==> config.mk <==
export PLATFORM = ihp-sg13g2
export DESIGN_NAME = calc_controller
export DESIGN_NICKNAME = d
export VERILOG_FILES = /design/src/rtl/calc_pkg.sv /design/src/rtl/calc_key_debounce.sv /design/src/rtl/calc_controller.sv
export SDC_FILE = /design/constraint.sdc
export NUM_CORES = 1
export LEC_CHECK = 0
export BUFFER_PORTS_ARGS = -buffer_cell sg13g2_buf_4
export CAP_MARGIN = 25
export CORE_ASPECT_RATIO = 1.5
export CORE_MARGIN = 20
export CORE_UTILIZATION = 51
export CTS_CLUSTER_SIZE = 5
export DETAILED_ROUTE_END_ITERATION = 8
export GPL_TIMING_DRIVEN = 0
export PLACE_DENSITY = 0.77
export SLEW_MARGIN = 20
export SYNTH_ARGS = -nofsm -noshare
export SYNTH_HDL_FRONTEND = slang
export SYNTH_HIERARCHICAL = 1
export SYNTH_SLANG_ARGS = --single-unit
==> constraint.sdc <==
create_clock -name CLK -period 1 [get_ports CLK]
set_input_delay 0 -clock CLK [delete_from_list [all_inputs] [get_ports CLK]]
set_output_delay 0 -clock CLK [all_outputs]
set_load 0.02 [all_outputs]
==> src/rtl/calc_pkg.sv <==
// Shared types and constants for the DE10-Lite calculator sequencing controller.
package calc_pkg;

    localparam int OPW  = 4;
    localparam int RESW = 8;

    typedef enum logic [1:0] {
        MODE_ARITH   = 2'd0,
        MODE_LOGIC   = 2'd1,
        MODE_COMPARE = 2'd2,
        MODE_MAGIC   = 2'd3
    } mode_e;

    typedef enum logic [1:0] {
        ST_IDLE  = 2'd0,
        ST_START = 2'd1,
        ST_WAIT  = 2'd2
    } state_e;

    // MODE_MAGIC wraps back to MODE_ARITH through the natural 2-bit overflow.
    function automatic mode_e next_mode(input mode_e m);
        logic [1:0] w_m;
        w_m = m;
        return mode_e'(w_m + 2'd1);
    endfunction

endpackage

==> src/rtl/calc_key_debounce.sv <==
// Push-button conditioner: 2-flop synchroniser, debounce counter and press-pulse
// detector for one active-low key. The debounced level idles released (1).
module key_debounce #(
    parameter int DEBOUNCE_CYCLES = 500000
) (
    input  logic i_clk,
    input  logic i_rst_n,
    input  logic i_key,
    output logic o_level,
    output logic o_press
);

    localparam int CW = (DEBOUNCE_CYCLES > 1) ? $clog2(DEBOUNCE_CYCLES) : 1;
    localparam logic [CW-1:0] CNT_MAX = CW'(DEBOUNCE_CYCLES - 1);

    logic          r_sync1;
    logic          r_sync2;
    logic          r_level;
    logic          r_level_d;
    logic          r_press;
    logic [CW-1:0] r_cnt;

    // NOTE: every register here uses <= so the synchroniser stages and the
    // counter all see the pre-edge values, exactly like the flops they model.
    always_ff @(posedge i_clk or negedge i_rst_n) begin
        if (!i_rst_n) begin
            r_sync1   <= 1'b1;
            r_sync2   <= 1'b1;
            r_level   <= 1'b1;
            r_level_d <= 1'b1;
            r_press   <= 1'b0;
            r_cnt     <= '0;
        end else begin
            r_sync1   <= i_key;
            r_sync2   <= r_sync1;
            r_level_d <= r_level;
            r_press   <= r_level_d & ~r_level;
            // Count consecutive samples that disagree with the accepted level.
            if (r_sync2 != r_level) begin
                if (r_cnt == CNT_MAX) begin
                    r_level <= r_sync2;
                    r_cnt   <= '0;
                end else begin
                    r_cnt <= r_cnt + 1'b1;
                end
            end else begin
                r_cnt <= '0;
            end
        end
    end

    assign o_level = r_level;
    assign o_press = r_press;

endmodule

==> src/rtl/calc_controller.sv <==
// Calculator sequencing controller: debounced mode/execute keys, operand latch and
// start/done handshake. Optional WAIT timeout is enabled by CALC_CTRL_TIMEOUT_EN.
module calc_controller
    import calc_pkg::*;
#(
    parameter int DEBOUNCE_CYCLES = 500000,
    parameter int TIMEOUT_CYCLES  = 1024
) (
    input  logic            CLK,
    input  logic            RST_N,
    input  logic [1:0]      KEY,
    input  logic [9:0]      SW,
    input  logic            ALU_DONE,
    input  logic [RESW-1:0] ALU_RESULT,
    input  logic            ALU_OVF,
    output logic [1:0]      MODE,
    output logic [OPW-1:0]  X,
    output logic [OPW-1:0]  Y,
    output logic [1:0]      OPERATION,
    output logic            ALU_START,
    output logic [RESW-1:0] RESULT,
    output logic            OVF,
    output logic            RESULT_VALID,
    output logic            BUSY,
    output logic            ERR
);

    if (DEBOUNCE_CYCLES < 1 || TIMEOUT_CYCLES < 1) begin : g_bad_param
        $error("calc_controller: DEBOUNCE_CYCLES and TIMEOUT_CYCLES must be >= 1");
    end

    logic w_mode_press;
    logic w_exec_press;

    key_debounce #(.DEBOUNCE_CYCLES(DEBOUNCE_CYCLES)) u_key_mode (
        .i_clk   (CLK),
        .i_rst_n (RST_N),
        .i_key   (KEY[0]),
        .o_level (),
        .o_press (w_mode_press)
    );

    key_debounce #(.DEBOUNCE_CYCLES(DEBOUNCE_CYCLES)) u_key_exec (
        .i_clk   (CLK),
        .i_rst_n (RST_N),
        .i_key   (KEY[1]),
        .o_level (),
        .o_press (w_exec_press)
    );

    // Switches are only sampled at the latch instant, so a plain 2-flop stage suffices.
    logic [9:0] r_sw_s1;
    logic [9:0] r_sw_s2;

    always_ff @(posedge CLK or negedge RST_N) begin
        if (!RST_N) begin
            r_sw_s1 <= '0;
            r_sw_s2 <= '0;
        end else begin
            r_sw_s1 <= SW;
            r_sw_s2 <= r_sw_s1;
        end
    end

    state_e          r_state;
    mode_e           r_mode;
    logic [OPW-1:0]  r_x;
    logic [OPW-1:0]  r_y;
    logic [1:0]      r_op;
    logic            r_alu_start;
    logic [RESW-1:0] r_result;
    logic            r_ovf;
    logic            r_valid;
    logic            r_busy;
    logic            r_err;

`ifdef CALC_CTRL_TIMEOUT_EN
    localparam int TCW = $clog2(TIMEOUT_CYCLES + 1);
    localparam logic [TCW-1:0] WAIT_MAX = TCW'(TIMEOUT_CYCLES - 1);
    logic [TCW-1:0] r_wait_cnt;
`endif

    always_ff @(posedge CLK or negedge RST_N) begin
        if (!RST_N) begin
            r_state     <= ST_IDLE;
            r_mode      <= MODE_ARITH;
            r_x         <= '0;
            r_y         <= '0;
            r_op        <= '0;
            r_alu_start <= 1'b0;
            r_result    <= '0;
            r_ovf       <= 1'b0;
            r_valid     <= 1'b0;
            r_busy      <= 1'b0;
            r_err       <= 1'b0;
`ifdef CALC_CTRL_TIMEOUT_EN
            r_wait_cnt  <= '0;
`endif
        end else begin
            r_alu_start <= 1'b0;
            case (r_state)
                ST_IDLE: begin
                    // Execute has priority; a simultaneous mode press is dropped.
                    if (w_exec_press) begin
                        r_x         <= r_sw_s2[3:0];
                        r_y         <= r_sw_s2[7:4];
                        r_op        <= r_sw_s2[9:8];
                        r_valid     <= 1'b0;
                        r_err       <= 1'b0;
                        r_alu_start <= 1'b1;
                        r_busy      <= 1'b1;
                        r_state     <= ST_START;
                    end else if (w_mode_press) begin
                        r_mode <= next_mode(r_mode);
                    end
                end
                ST_START: begin
                    r_state <= ST_WAIT;
`ifdef CALC_CTRL_TIMEOUT_EN
                    r_wait_cnt <= '0;
`endif
                end
                ST_WAIT: begin
                    if (ALU_DONE) begin
                        r_result <= ALU_RESULT;
                        r_ovf    <= ALU_OVF;
                        r_valid  <= 1'b1;
                        r_busy   <= 1'b0;
                        r_state  <= ST_IDLE;
                    end
`ifdef CALC_CTRL_TIMEOUT_EN
                    else if (r_wait_cnt == WAIT_MAX) begin
                        r_result <= '1;
                        r_ovf    <= 1'b0;
                        r_valid  <= 1'b0;
                        r_err    <= 1'b1;
                        r_busy   <= 1'b0;
                        r_state  <= ST_IDLE;
                    end else begin
                        r_wait_cnt <= r_wait_cnt + 1'b1;
                    end
`endif
                end
                default: begin
                    r_state <= ST_IDLE;
                    r_busy  <= 1'b0;
                end
            endcase
        end
    end

    assign MODE         = r_mode;
    assign X            = r_x;
    assign Y            = r_y;
    assign OPERATION    = r_op;
    assign ALU_START    = r_alu_start;
    assign RESULT       = r_result;
    assign OVF          = r_ovf;
    assign RESULT_VALID = r_valid;
    assign BUSY         = r_busy;
    assign ERR          = r_err;

endmodule

Word-level counts from Yosys, hierarchy flattened:

Index checks and enable logic that the tools add are counted.

* register bits after elaboration: 94

* reduce and logical (&&, ||, !) cells: 10
* add/subtract/negate cells: 3
* bitwise logic cells: 6
* multiplexer cells: 15
* eq/ne operators: 8

Operators by type and width (number)
* 2-to-1 mux 19 bit: 4
* adder 19 x 1 -> 19 bit, second input constant: 2
* equality test 19 bit, second input constant: 2
* AND reduction 2 bit: 5
* AND reduction 3 bit: 3
* 2-to-1 mux 1 bit: 6
* one-hot mux 2 bit (3 select lines): 1
* 2-to-1 mux 2 bit: 2
* NOT 1 bit: 4
* one-hot mux 1 bit (3 select lines): 1
* adder 2 x 1 -> 2 bit, second input constant: 1
* AND 1 bit: 2
* equality test 2 x 1 -> 1 bit, second input constant: 1
* equality test 2 bit, second input constant: 1
* logical NOT 2 bit: 1
* inequality test 1 bit: 2
* inequality test 2 x 1 -> 1 bit, second input constant: 1
* inequality test 2 bit, second input constant: 1
* one-hot mux 1 bit (2 select lines): 1
* nonzero test 2 bit: 1

Logic depth before layout (Yosys ltp):

Gate-level depths: netlist of the first run.

* depth after elaboration: 3
* depth in mapped cells: 5

Hierarchy:

Netlist of the first run, hierarchy kept.

Modules (own cells, without submodules)
* key_debounce: seq. area each 1175.7 sq um, cells each 110, area an instance 2030.3 sq um, instances 2
* calc_controller: seq. area each 2253.5 sq um, cells each 89, area an instance 2841.3 sq um, instances 1

Worst setup path before layout of the first run:

No wires, ideal clock.

* path type: flip-flop to flip-flop
* start: reg u_key_exec.r_cnt[0]
* end: reg u_key_exec.r_cnt[18]
* setup slack: -0.022 ns
* arrival: 0.893 ns
* data required time: 0.871 ns
* cell stages (with the launch flop): 6
* path buffers: 1
* path through: dfrbpq_1 > nand4_1 > buf_2 > nor4_1 > nand3b_1 > a21oi_1

* cells in the longest elaborated chain, start to end: 3
* elaborated cells between the ends (all ways): 4
* those cells by class: 1 x add/sub; 1 x eq/ne; 2 x mux

Ends and longest elaborated chain
* start, declared: RTL line calc_key_debounce.sv:21 `logic [CW-1:0] r_cnt;`
* start signal, assigned: RTL line calc_key_debounce.sv:44 `r_cnt <= r_cnt + 1'b1;`
* adder 19 x 1 -> 19 bit / equality test 19 bit (equally long branches): RTL line calc_key_debounce.sv:44, calc_key_debounce.sv:40
* 2-to-1 mux 19 bit (*): RTL line calc_key_debounce.sv:40 `if (r_cnt == CNT_MAX) begin`
* 2-to-1 mux 19 bit (*): RTL line calc_key_debounce.sv:39 `if (r_sync2 != r_level) begin`

Mark *: on every way between the ends. The rest lies on a longest branch, timed or not.
A chain may end at the register's enable or synchronous reset.

Worst setup path in the final report of the first run:

* start: reg u_key_exec.r_cnt[6]
* end: reg u_key_exec.r_cnt[13]

Same word-level chain as after synthesis.

==> results of run 1 <==
## through the flow
| step | std cells | TNS, ns | hold WS (ns) |
|---|---|---|---|
| after CTS | 450 | -0.261 | 0.107 |
| after detailed placement | 381 | -5.50 | 0.0919 |
| final | 483 | -1.75 | 0.126 |
| after global routing | 483 | -2.96 | 0.0969 |
| after global placement | 356 | -3.40 | 0.0920 |
| after floorplan | 309 | -0.0516 | 0.0322 |
## state kept, by name, summed over array words and instances, names as in the netlist
name	flops
u_key_exec/r_cnt	19
u_key_mode/r_cnt	19
r_sw_s1	10
r_sw_s2	10
RESULT	8
X	4
Y	4
MODE	2
OPERATION	2
r_state	2
ALU_START	1
BUSY	1
OVF	1
RESULT_VALID	1
u_key_exec/o_level	1
u_key_exec/o_press	1
u_key_exec/r_level_d	1
u_key_exec/r_sync1	1
u_key_exec/r_sync2	1
u_key_mode/o_level	1
u_key_mode/o_press	1
u_key_mode/r_level_d	1
u_key_mode/r_sync1	1
u_key_mode/r_sync2	1
## layout make-up
| type | instances | area share, % |
|---|---|---|
| multi-input combinational | 190 | 24.7 |
| inverter | 15 | 0.865 |
| clock buffer | 17 | 4.15 |
| sequential | 94 | 49.3 |
| clock inverter | 2 | 0.115 |
| timing repair buffer | 155 | 19.8 |
| tie | 1 | 0.0769 |
| buffer | 9 | 1.02 |
## layer usage
metal	wire length (µm)	share of wire, %	up-vias	GRT usage (%)
Metal5	9	0.071	-	0
Metal4	559	4.4	4	0.0375
Metal3	4550	36	86	8.62
Metal2	7500	59	1362	19.0
Metal1	-	-	1491	-
## cell usage after synthesis
| cell type | n |
|---|---|
| xor2_1 | 8 |
| and4_1 | 2 |
| a22oi_1 | 1 |
| a21o_1 | 1 |
| nor4_1 | 14 |
| xnor2_1 | 28 |
| buf_1 | 5 |
| and2_2 | 1 |
| nand4_1 | 13 |
| nor2_2 | 1 |
| nor3_1 | 7 |
| mux2_1 | 21 |
| and3_1 | 2 |
| nor2b_1 | 4 |
| nand3b_1 | 2 |
| nand3_1 | 11 |
| dfrbpq_1 | 94 |
| nor2_1 | 42 |
| a21oi_1 | 4 |
| and2_1 | 1 |
| buf_2 | 2 |
| buf_4 | 1 |
| o21ai_1 | 9 |
| or4_1 | 2 |
| nor2b_2 | 1 |
| inv_1 | 15 |
| or3_1 | 2 |
| tielo | 1 |
| nand2_1 | 13 |
| buf_8 | 1 |
## what timing repair did
action                                  CTS  global route
endpoints found under the setup margin   33            49
hold buffers                             23             0
setup buffers                            27            35
gates resized for setup                  44            42
endpoints found under the hold margin    29             0
pin swaps                                18            42
## cells by family after synthesis
group,Yosys count,synth area share [%]
other,1,0.105
buffers and inverters,24,2.52
flip-flops,94,66.7
XOR/XNOR,36,7.57
AO/OA/AOI/OAI,15,2.05
multiplexers,21,5.52
AND/OR/NAND/NOR,118,15.5
## worst register-to-register path, stage by stage, from the launching register on
cell      delay, ns
dfrbpq_2       0.20
buf_2          0.08
nor4_2         0.16
nand4_1        0.18
o21ai_1        0.21
buf_2          0.16
nor2_1         0.05
## how the worst max path moves through the flow
stage,startpoint,to,slack (ns),depth (start not counted)
after floorplan,u_key_exec/r_cnt[0]$_DFF_PN0_,u_key_exec/r_cnt[18]$_DFF_PN0_,-0.02,5
after global placement,u_key_exec/r_cnt[0]$_DFF_PN0_,u_key_exec/r_cnt[8]$_DFF_PN0_,-0.26,4
after detailed placement,u_key_exec/r_cnt[0]$_DFF_PN0_,u_key_exec/r_cnt[18]$_DFF_PN0_,-0.30,6
after CTS,u_key_exec/r_cnt[2]$_DFF_PN0_,u_key_exec/r_cnt[16]$_DFF_PN0_,-0.06,6
after global routing,u_key_exec/r_cnt[6]$_DFF_PN0_,u_key_exec/r_cnt[13]$_DFF_PN0_,-0.18,6
final,u_key_exec/r_cnt[6]$_DFF_PN0_,u_key_exec/r_cnt[13]$_DFF_PN0_,-0.16,6
## power by group through the flow
stage	sequential, mW	combinational [mW]	clock [mW]
4_1_cts	5.18	0.299	2.13
3_5_place_dp	5.23	0.226	0
2_1_floorplan	5.24	0.0474	0
6_report	5.18	0.307	2.09
5_1_grt	5.18	0.329	2.26
3_3_place_gp	5.23	0.204	0
==> metrics.md, run 1 <==
| Metric | Value |
|---|---|
| Status | finished with violations |
| Failing checks | max-fanout violations, negative setup slack |
| Sw frac | about 14% |
| Synth Cell Area | 6900 µm² |
| Post-DP HPWL | 7460 µm |
| Fin util | ~73% |
| Worst Clk Skew | about 0.0056 ns |
| PortBufs | 47 |
| Slew margin rel. | 90.6% |
| Endpoint class of the critical path | flip-flop |
| Core footprint | ~13000 µm² |
| Flop pwr share | about two thirds |
| Hold Crit Endpoint | r_sw_s1[5]$_DFF_PN0_ |
| Avg Inst Size Synth | around 22 µm² |
| Die Ht | approximately 180 µm |
| Clock H-tree levels | 4 |
| Data required, critical path | roughly 1.2 ns |
| N_taps | 0 |
| CP peak stage delay | about 0.21 ns |
| Largest cells by area after synthesis | dfrbpq_1, xnor2_1, mux2_1 |
| CTS Sinks | 94 |
| Syn nets | approximately 330 |
| Sequential area share after synthesis | between 60% and 70% |
| Fin crit share | 116% |
| Critical path's top delay family | simple AND/OR/NAND/NOR gates |
| Crit path buf inv count | 2 |
| Worst slack, placed | -0.305 ns |
| Vias in the first global route | between 2k and 3k |
| Lkg Pwr | slightly below 300 nW |
| Pint | about 6.5 mW |
| Critical R2R Launch | u_key_exec/r_cnt[6]$_DFF_PN0_ |
| NumNets Final | ~500 |
| Overflow after GRT | 0 |
| Synth unique cells | 30 |
| WL/cell | around 26 µm |
| Peak supply drop | ~5500 µV |
| Hold path cells | 2 |
| Crit-path most repeated cell | buf_2 |
| CTS buffer count | 17 |
| Full die area | 24600 µm² |
| Critical path launch point type | flip-flop |
| Final Worst Setup Slack | -0.159 ns |
| Internal reg-to-reg setup slack | -0.16 ns |
| Routability Congestion | approximately 0.48 |
| Filler instances | slightly below 500 |
| Area leader, netlist | dfrbpq_1 |
| Min-delay src | SW[5] |
| Min Tclk post-route | approximately 1.2 ns |
| Detail Route Antenna Nets | 0 |
| All-Layer GR Usage | roughly 6.6% |
| Worst skew pair latency | approximately 0.34 ns |
| Max clock buf depth | 2 |
| FP Rows | 36 |
| F_max | roughly 0.86 GHz |
| Routed vias | between 2k and 3k |
| Max-fanout violation count | 1 |
| Multi-input combinational cell area | roughly 2300 µm² |
| CTS root buf | buf_4 |
| Max Cap Viol | 0 |
| Slew Limit Fails | 0 |
| First-pass DRT Iterations | 4 |
| Die W | about 130 µm |
| RSZ-0062 raised after global routing | true |
| Top-area cell type share of the netlist area | 66.7% |
| Switching power | roughly 1.0 mW |
| Seq. cell area | between 4000 and 5000 µm² |
| Most frequent cells in the layout | dfrbpq_1, buf_1, buf_4 |
| Placed instance area | ~7800 µm² |
| Synth-to-Final Area Change | 36.7% |
| Final number of hold-violating endpoints | 0 |
| Hold Path Class | primary input to flip-flop |
| #FFs+latches synth | 94 |
| I/O Pins | between 40 and 50 |
| Final WL | 12600 µm |
| Power, Total | between 7 and 8 mW |
| Clk pwr share | 27.6% |
| Final setup fails | 21 |
| Commonest non-fill, non-tap cell in the layout | dfrbpq_1 |
| Diode count | 0 |
| CP Max Fanout | 5 |
| Power density over the cells | approximately 800 nW/µm² |
| Setup Crit Path Kind | flip-flop to flip-flop |
| Largest net degree at the start of global routing | 17 |
| CTS tree | built |
| Reg2Reg Depth | 6 |
| Final instance area | about 9400 µm² |
| Critical path cell sequence | buf_2 -> nor4_2 -> nand4_1 -> o21ai_1 -> buf_2 -> nor2_1 |
| Yosys Warn Count | 5 |
| Number of remaining DRC errors | 0 |
| Via density | roughly 6 |
| Initial DRC count | around 190 |
| Antenna violations before repair | 0 |
| Capturing point of the worst reg2reg path | u_key_exec/r_cnt[13]$_DFF_PN0_ |
| Comb pwr share | around 4.1% |
| Clock transition at path regs | around 0.040 ns |
| Critical path's slowest cell | o21ai_1 |
| Mapped Cells | between 300 and 400 |
| CP Data Arrival Time | around 1.4 ns |
| Starting Density | 53.6% |
| Share of post-route cells with drive strength above 1 | a little under a third |
| Worst slew pin tran | approximately 0.24 ns |
| First-pass GRT wire length | between 15000 and 20000 µm |
Note: power is estimated with default switching activity, not from simulation.
==> run 2: changes to the inputs <==
CORE_ASPECT_RATIO = not set   (was 1.5)
==> run 2 against run 1 <==
  * Largest power group unchanged
  * Highest routed layer is now Metal4
  * The flow still finishes with violations (max-fanout violations, negative setup slack)
  * Global-route usage is 0.17 points higher
  * Clock power hardly changed
  * Maximum frequency is 1.8% lower
  * Core utilization is 1.9 points lower
==> metrics.md, run 2 (synthesized netlist as in run 1, its figures left out) <==
| Metric | Value |
|---|---|
| Switching power | 1.06 mW (+1.4%) |
| Worst Clk Skew | 0.00556 ns (-0.0000850 ns) |
| Status | finished with violations |
| Vias in the first global route | 2828 (+0.75%) |
| CTS root buf | buf_4 |
| F_max | 0.848 GHz (-1.8%) |
| Comb pwr share | 4.2% (about the same) |
| First-pass GRT wire length | 18500 µm (+2.6%) |
| Synth-to-Final Area Change | 36.3% |
| Power density over the cells | 808 nW/µm² (+0.55%) |
| Data required, critical path | 1.22 ns (about the same) |
| Post-DP HPWL | 7380 µm (-1.1%) |
| Number of remaining DRC errors | 0 (unchanged) |
| Overflow after GRT | 0 (unchanged) |
| Commonest non-fill, non-tap cell in the layout | dfrbpq_1 |
| Min Tclk post-route | 1.18 ns (+0.0212 ns) |
| Most frequent cells in the layout | dfrbpq_1, buf_1, buf_4 |
| Clock H-tree levels | 4 (unchanged) |
| All-Layer GR Usage | 6.80% (+0.17 points) |
| Flop pwr share | 68.2% (-0.2 points) |
| Worst slew pin tran | 0.251 ns (+0.0153 ns) |
| Lkg Pwr | 323 nW (+8.9%) |
| PortBufs | 47 (unchanged) |
| Final setup fails | 26 (+24%) |
| Final hold slack | 0.129 ns (+0.00253 ns) |
| Hold Path Class | primary input to flip-flop |
| Peak supply drop | 10700 µV (+93%) |
| I/O Pins | 49 (unchanged) |
| Full die area | 24400 µm² (-0.78%) |
| N_taps | 0 (unchanged) |
| Critical path's slowest cell | and4_2 |
| CP peak stage delay | 0.21 ns (about the same) |
| Via density | 6.22 (+2.1%) |
| Slew margin rel. | 90.0% (-0.61 points) |
| Inst Count DP | 381 (unchanged) |
| CP Data Arrival Time | 1.40 ns (about the same) |
| Routed vias | 3006 (+2.1%) |
| Final WL | 12900 µm (+2.0%) |
| Final Worst Setup Slack | -0.180 ns (-0.0212 ns) |
| Worst slack, placed | -0.281 ns (+0.0237 ns) |
| First-pass DRT Iterations | 4 (unchanged) |
| Worst skew pair latency | 0.34 ns (about the same) |
| CP Max Fanout | 7 (+2) |
| Detail Route Antenna Nets | 0 (unchanged) |
| Largest net degree at the start of global routing | 17 (unchanged) |
| Max-fanout violation count | 1 (unchanged) |
| Initial DRC count | 194 (+4.9%) |
| CTS Sinks | 94 (unchanged) |
| Max clock buf depth | 2 (unchanged) |
| Routability Congestion | 0.459 (-4.8%) |
| Antenna violations before repair | 0 (unchanged) |
| Share of post-route cells with drive strength above 1 | 30.2% (-0.62 points) |
| Critical path launch point type | flip-flop |
| Core footprint | 13200 µm² (+2.4%) |
| Largest registers in the final layout | u_key_exec/r_cnt (19), u_key_mode/r_cnt (19) |
| Failing checks | max-fanout violations, negative setup slack |
| Slew Limit Fails | 0 (unchanged) |
| Critical path cell sequence | buf_1 -> and4_2 -> nand4_1 -> o21ai_1 -> buf_4 -> nor2_1 |
| Endpoint class of the critical path | flip-flop |
| Pint | 6.53 mW (about the same) |
| Setup Crit Path Kind | flip-flop to flip-flop |
| RSZ-0062 raised after global routing | true |
| NumNets Final | 507 (unchanged) |
| Clock transition at path regs | 0.04 ns (about the same) |
| Max Cap Viol | 0 (unchanged) |
| Clk pwr share | 27.6% (about the same) |
| Diode count | 0 (unchanged) |
| Sw frac | 14.0% (+0.17 points) |
| WL/cell | 26.7 µm (+2.0%) |
| CTS tree | built |
| Die Ht | 156 µm (-14%) |
| Fin cells | 483 (unchanged) |
| Starting Density | 52.4% (-1.2 points) |
| Placed instance area | 7770 µm² (unchanged) |
| Fin crit share | 118% (+2.1 points) |
| CTS buffer count | 17 (unchanged) |
| Final instance area | 9400 µm² (-0.33%) |
| FP Rows | 30 (-17%) |
| Final number of hold-violating endpoints | 0 (unchanged) |
| Die W | 156 µm (+16%) |
==> run 2: cell types whose count changed in the layout (fill, tap and decap cells not counted), moves of 2 or more <==
| cell | previous run | this run |
|---|---|---|
| buf_1 | 65 | 69 |
| dfrbpq_1 | 67 | 71 |
| dfrbpq_2 | 27 | 23 |
| nor2_1 | 37 | 34 |
| nor2_2 | 6 | 9 |
| buf_2 | 15 | 13 |
| buf_8 | 26 | 24 |
==> run 2: path summary, 6_finish.rpt <==
| path | cells past startpoint | endpoint | startpoint | slack [ns] |
|---|---|---|---|---|
| max in group asynchronous | 5 | u_key_mode/r_cnt[14]$_DFF_PN0_ | RST_N | 0.37 |
| min in group asynchronous | 4 | r_sw_s2[2]$_DFF_PN0_ | RST_N | 0.26 |
| setup reg to reg | 6 | u_key_exec/r_cnt[16]$_DFF_PN0_ | u_key_exec/r_cnt[2]$_DFF_PN0_ | -0.18 |
| setup / recovery | 6 | u_key_exec/r_cnt[16]$_DFF_PN0_ | u_key_exec/r_cnt[2]$_DFF_PN0_ | -0.18 |
| hold reg to reg | 0 | r_sw_s2[5]$_DFF_PN0_ | r_sw_s1[5]$_DFF_PN0_ | 0.19 |
| hold / removal | 2 | r_sw_s1[3]$_DFF_PN0_ | SW[3] | 0.13 |
==> run 2: what timing repair did <==
action | CTS | global route
endpoints found under the setup margin | 34 | 44
pin swaps | 26 | 30
hold buffers | 23 | 0
setup buffers | 38 | 24
gates resized for setup | 49 | 31
hold endpoints to repair | 25 | 0
==> run 2: layer usage <==
layer,wire (µm),track usage [%],vias up,part of all wire (%)
Metal4,553,0,0,4.3
Metal2,7260,19.1,1426,56
Metal3,5050,9.32,97,39
Metal1,-,-,1483,-
Metal5,0,0,-,0
==> run 2: power by group through the flow <==
stage	Sequential [mW]	Clock, mW	Combinational, mW
after floorplan	5.24	0	0.0474
after CTS	5.18	2.11	0.301
final	5.18	2.10	0.316
after global placement	5.22	0	0.204
after global routing	5.18	2.26	0.340
after detailed placement	5.23	0	0.226
==> run 2: stage by stage <==
step           utilization, %  total power [mW]  setup TNS [ns]
2_1_floorplan               -              5.28         -0.0516
3_3_place_gp             57.6              5.43           -3.00
3_5_place_dp             59.0              5.45           -5.00
4_1_cts                  68.8              7.59          -0.257
5_1_grt                  71.4              7.78           -4.37
6_report                 71.4              7.59           -2.69
==> run 2: worst max-delay path, delay by kind of cell (launching register included) <==
| kind | cells | cell delay (ns) |
|---|---|---|
| buffers and inverters | 2 | 0.24 |
| flip-flops | 1 | 0.20 |
| AND/OR/NAND/NOR | 3 | 0.46 |
| AO/OA/AOI/OAI | 1 | 0.17 |
==> run 2: layout make-up <==
class | count | area, µm²
inverters | 15 | 81.6
clock buffers | 17 | 392
flip-flops and latches | 94 | 4650
tie cells | 1 | 7.26
repair buffers | 155 | 1830
fillers | 494 | 3770
plain buffers | 9 | 96.2
clock inverters | 2 | 10.9
multi-input cells | 190 | 2340
==> run 3: changes to the inputs <==
PLACE_DENSITY = 0.87   (was 0.77)
==> run 3 against run 2 <==
  * The flow still finishes with violations (max-fanout violations, negative setup slack)
  * Cell count down 1.2%
  * Via count up 8.9%
  * Critical path depth up 1
  * Sequential power about the same
  * Sequential cell count unchanged
  * Count of clock-buffer cells in the layout unchanged
  * Maximum frequency down 0.49%
  * Power up 0.81%
  * Critical endpoint is now u_key_exec/r_cnt[17]$_DFF_PN0_
  * Largest cell class unchanged
  * Highest routed layer is now Metal5
==> metrics.md, run 3 (synthesized netlist as in run 1, its figures left out) <==
| Metric | Value |
|---|---|
| N_taps | 0 (unchanged) |
| Share of post-route cells with drive strength above 1 | 30.6% (+0.38 points) |
| Fin crit share | 119% (+0.58 points) |
| CTS tree | built |
| Routability Congestion | 0.472 (+2.7%) |
| F_max | 0.843 GHz (-0.49%) |
| Fin util | 70.9% (-0.52 points) |
| Antenna violations before repair | 0 (unchanged) |
| Capturing point of the worst reg2reg path | u_key_exec/r_cnt[17]$_DFF_PN0_ |
| Largest registers in the final layout | u_key_exec/r_cnt (19), u_key_mode/r_cnt (19) |
| Final WL | 15800 µm (+22%) |
| Failing checks | max-fanout violations, negative setup slack |
| CP Data Arrival Time | 1.40 ns (about the same) |
| Detail Route Antenna Nets | 0 (unchanged) |
| Commonest non-fill, non-tap cell in the layout | dfrbpq_1 |
| Slew Limit Fails | 0 (unchanged) |
| Overflow after GRT | 0 (unchanged) |
| Final number of hold-violating endpoints | 0 (unchanged) |
| Core footprint | 13200 µm² (unchanged) |
| Worst slack, placed | -0.331 ns (-0.0506 ns) |
| CTS buffer count | 17 (unchanged) |
| NumNets Final | 501 (-1.2%) |
| Post-DP HPWL | 7970 µm (+8.0%) |
| Critical path launch point type | flip-flop |
| Peak supply drop | 8300 µV (-23%) |
| First-pass GRT wire length | 20500 µm (+11%) |
| CP startpoint | u_key_exec/r_cnt[6]$_DFF_PN0_ |
| Slew margin rel. | 88.8% (-1.2 points) |
| Internal reg-to-reg setup slack | -0.19 ns (about the same) |
| Endpoint class of the critical path | flip-flop |
| I/O Pins | 49 (unchanged) |
| Power density over the cells | 820 nW/µm² (+1.6%) |
| Worst Clk Skew | 0.00589 ns (+0.000335 ns) |
| Min Tclk post-route | 1.19 ns (+0.00579 ns) |
| CTS Sinks | 94 (unchanged) |
| Initial DRC count | 320 (+65%) |
| Starting Density | 52.4% (unchanged) |
| Number of remaining DRC errors | 0 (unchanged) |
| Final Worst Setup Slack | -0.186 ns (-0.00579 ns) |
| Metal4 Wirelength | 1400 µm (+150%) |
| Worst setup endpoint | u_key_exec/r_cnt[17]$_DFF_PN0_ |
| Data required, critical path | 1.21 ns (about the same) |
| Lkg Pwr | 330 nW (+2.1%) |
| Full die area | 24400 µm² (unchanged) |
| CTS root buf | buf_4 |
| Setup Crit Path Kind | flip-flop to flip-flop |
| Clock H-tree levels | 4 (unchanged) |
| Synth-to-Final Area Change | 35.3% |
| WL/cell | 33.1 µm (+24%) |
| Worst skew pair latency | 0.34 ns (about the same) |
| Critical R2R Launch | u_key_exec/r_cnt[6]$_DFF_PN0_ |
| RSZ-0062 raised after global routing | true |
| Status | finished with violations |
| Largest net degree at the start of global routing | 17 (unchanged) |
| Die W | 156 µm (unchanged) |
| First-pass DRT Iterations | 5 (+1) |
| Most frequent cells in the layout | dfrbpq_1, buf_1, buf_4 |
| All-Layer GR Usage | 7.59% (+0.79 points) |
| Die Ht | 156 µm (unchanged) |
| Clock transition at path regs | 0.04 ns (about the same) |
| Via density | 6.87 (+10%) |
| Metal2 WL | 8820 µm (+21%) |
| Routed vias | 3275 (+8.9%) |
| Metal3 wire length | 5530 µm (+9.4%) |
| PortBufs | 47 (unchanged) |
| FP Rows | 30 (unchanged) |
| Max clock buf depth | 2 (unchanged) |
| Max-fanout violation count | 1 (unchanged) |
| Max Cap Viol | 0 (unchanged) |
| Vias in the first global route | 2972 (+5.1%) |
| Final setup fails | 25 (-3.8%) |
| CP Max Fanout | 6 (-1) |
| Diode count | 0 (unchanged) |
| Hold Path Class | primary input to async pin |
| Worst slew pin tran | 0.282 ns (+0.0305 ns) |
| Reg2Reg Depth | 7 (+1) |
==> run 3: what timing repair did <==
| action | in CTS | in global routing |
|---|---|---|
| pin swaps | 22 | 35 |
| gates cloned | 0 | 0 |
| gates resized for setup | 51 | 28 |
| endpoints found under the hold margin | 25 | 0 |
| hold buffers | 23 | 0 |
| setup buffers | 34 | 22 |
| setup endpoints to repair | 35 | 44 |
==> run 3: area by class of cell <==
type	instances	area (µm²)
flip-flops and latches	94	4650
plain buffers	9	96.2
repair buffers	149	1750
multi-input cells	190	2340
clock buffers	17	392
tie cells	1	7.26
inverters	15	81.6
clock inverters	2	10.9
fillers	477	3840
==> run 3: through the flow <==
| step | hold slack (ns) | TNS, ns | cell area [µm²] | std cells | total power, mW |
|---|---|---|---|---|---|
| after global routing | 0.0435 | -3.82 | 9340 | 477 | 7.83 |
| after global placement | 0.0922 | -2.60 | 7580 | 356 | 5.43 |
| after CTS | 0.0398 | -0.109 | 9020 | 455 | 7.62 |
| final | 0.0567 | -2.13 | 9340 | 477 | 7.66 |
| after floorplan | 0.0322 | -0.0516 | 6900 | 309 | 5.28 |
| after detailed placement | 0.0918 | -7.21 | 7750 | 379 | 5.46 |
==> run 3: worst min-delay path by stage <==
stage,startpoint,end,cells past startpoint
3_5_place_dp,SW[2],r_sw_s1[2]$_DFF_PN0_,1
3_3_place_gp,SW[2],r_sw_s1[2]$_DFF_PN0_,1
4_1_cts,RST_N,u_key_exec/r_cnt[8]$_DFF_PN0_,2
2_1_floorplan,SW[0],r_sw_s1[0]$_DFF_PN0_,0
6_report,RST_N,u_key_exec/r_cnt[8]$_DFF_PN0_,2
5_1_grt,RST_N,u_key_exec/r_cnt[8]$_DFF_PN0_,2
==> run 3: report_power, final <==
| group | total (mW) | internal, mW | switching, mW |
|---|---|---|---|
| Clock | 2.15 | 1.21 | 0.933 |
| Combinational | 0.325 | 0.173 | 0.152 |
| Sequential | 5.19 | 5.15 | 0.0364 |
| Total | 7.66 | 6.53 | 1.12 |
==> run 3: layer usage <==
| layer | vias to the layer above | GRT usage [%] | share of wire (%) |
|---|---|---|---|
| Metal1 | 1476 | - | - |
| Metal2 | 1585 | 22.4 | 56 |
| Metal3 | 212 | 9.37 | 35 |
| Metal4 | 2 | 0.209 | 8.9 |
| Metal5 | - | 0 | 0.10 |
==> run 3: critical path: stages, from the launching register on <==
cell	delay [ns]
dfrbpq_2	0.21
nand3_1	0.08
buf_2	0.11
buf_8	0.08
or4_1	0.27
buf_1	0.11
o21ai_1	0.12
a21oi_2	0.08
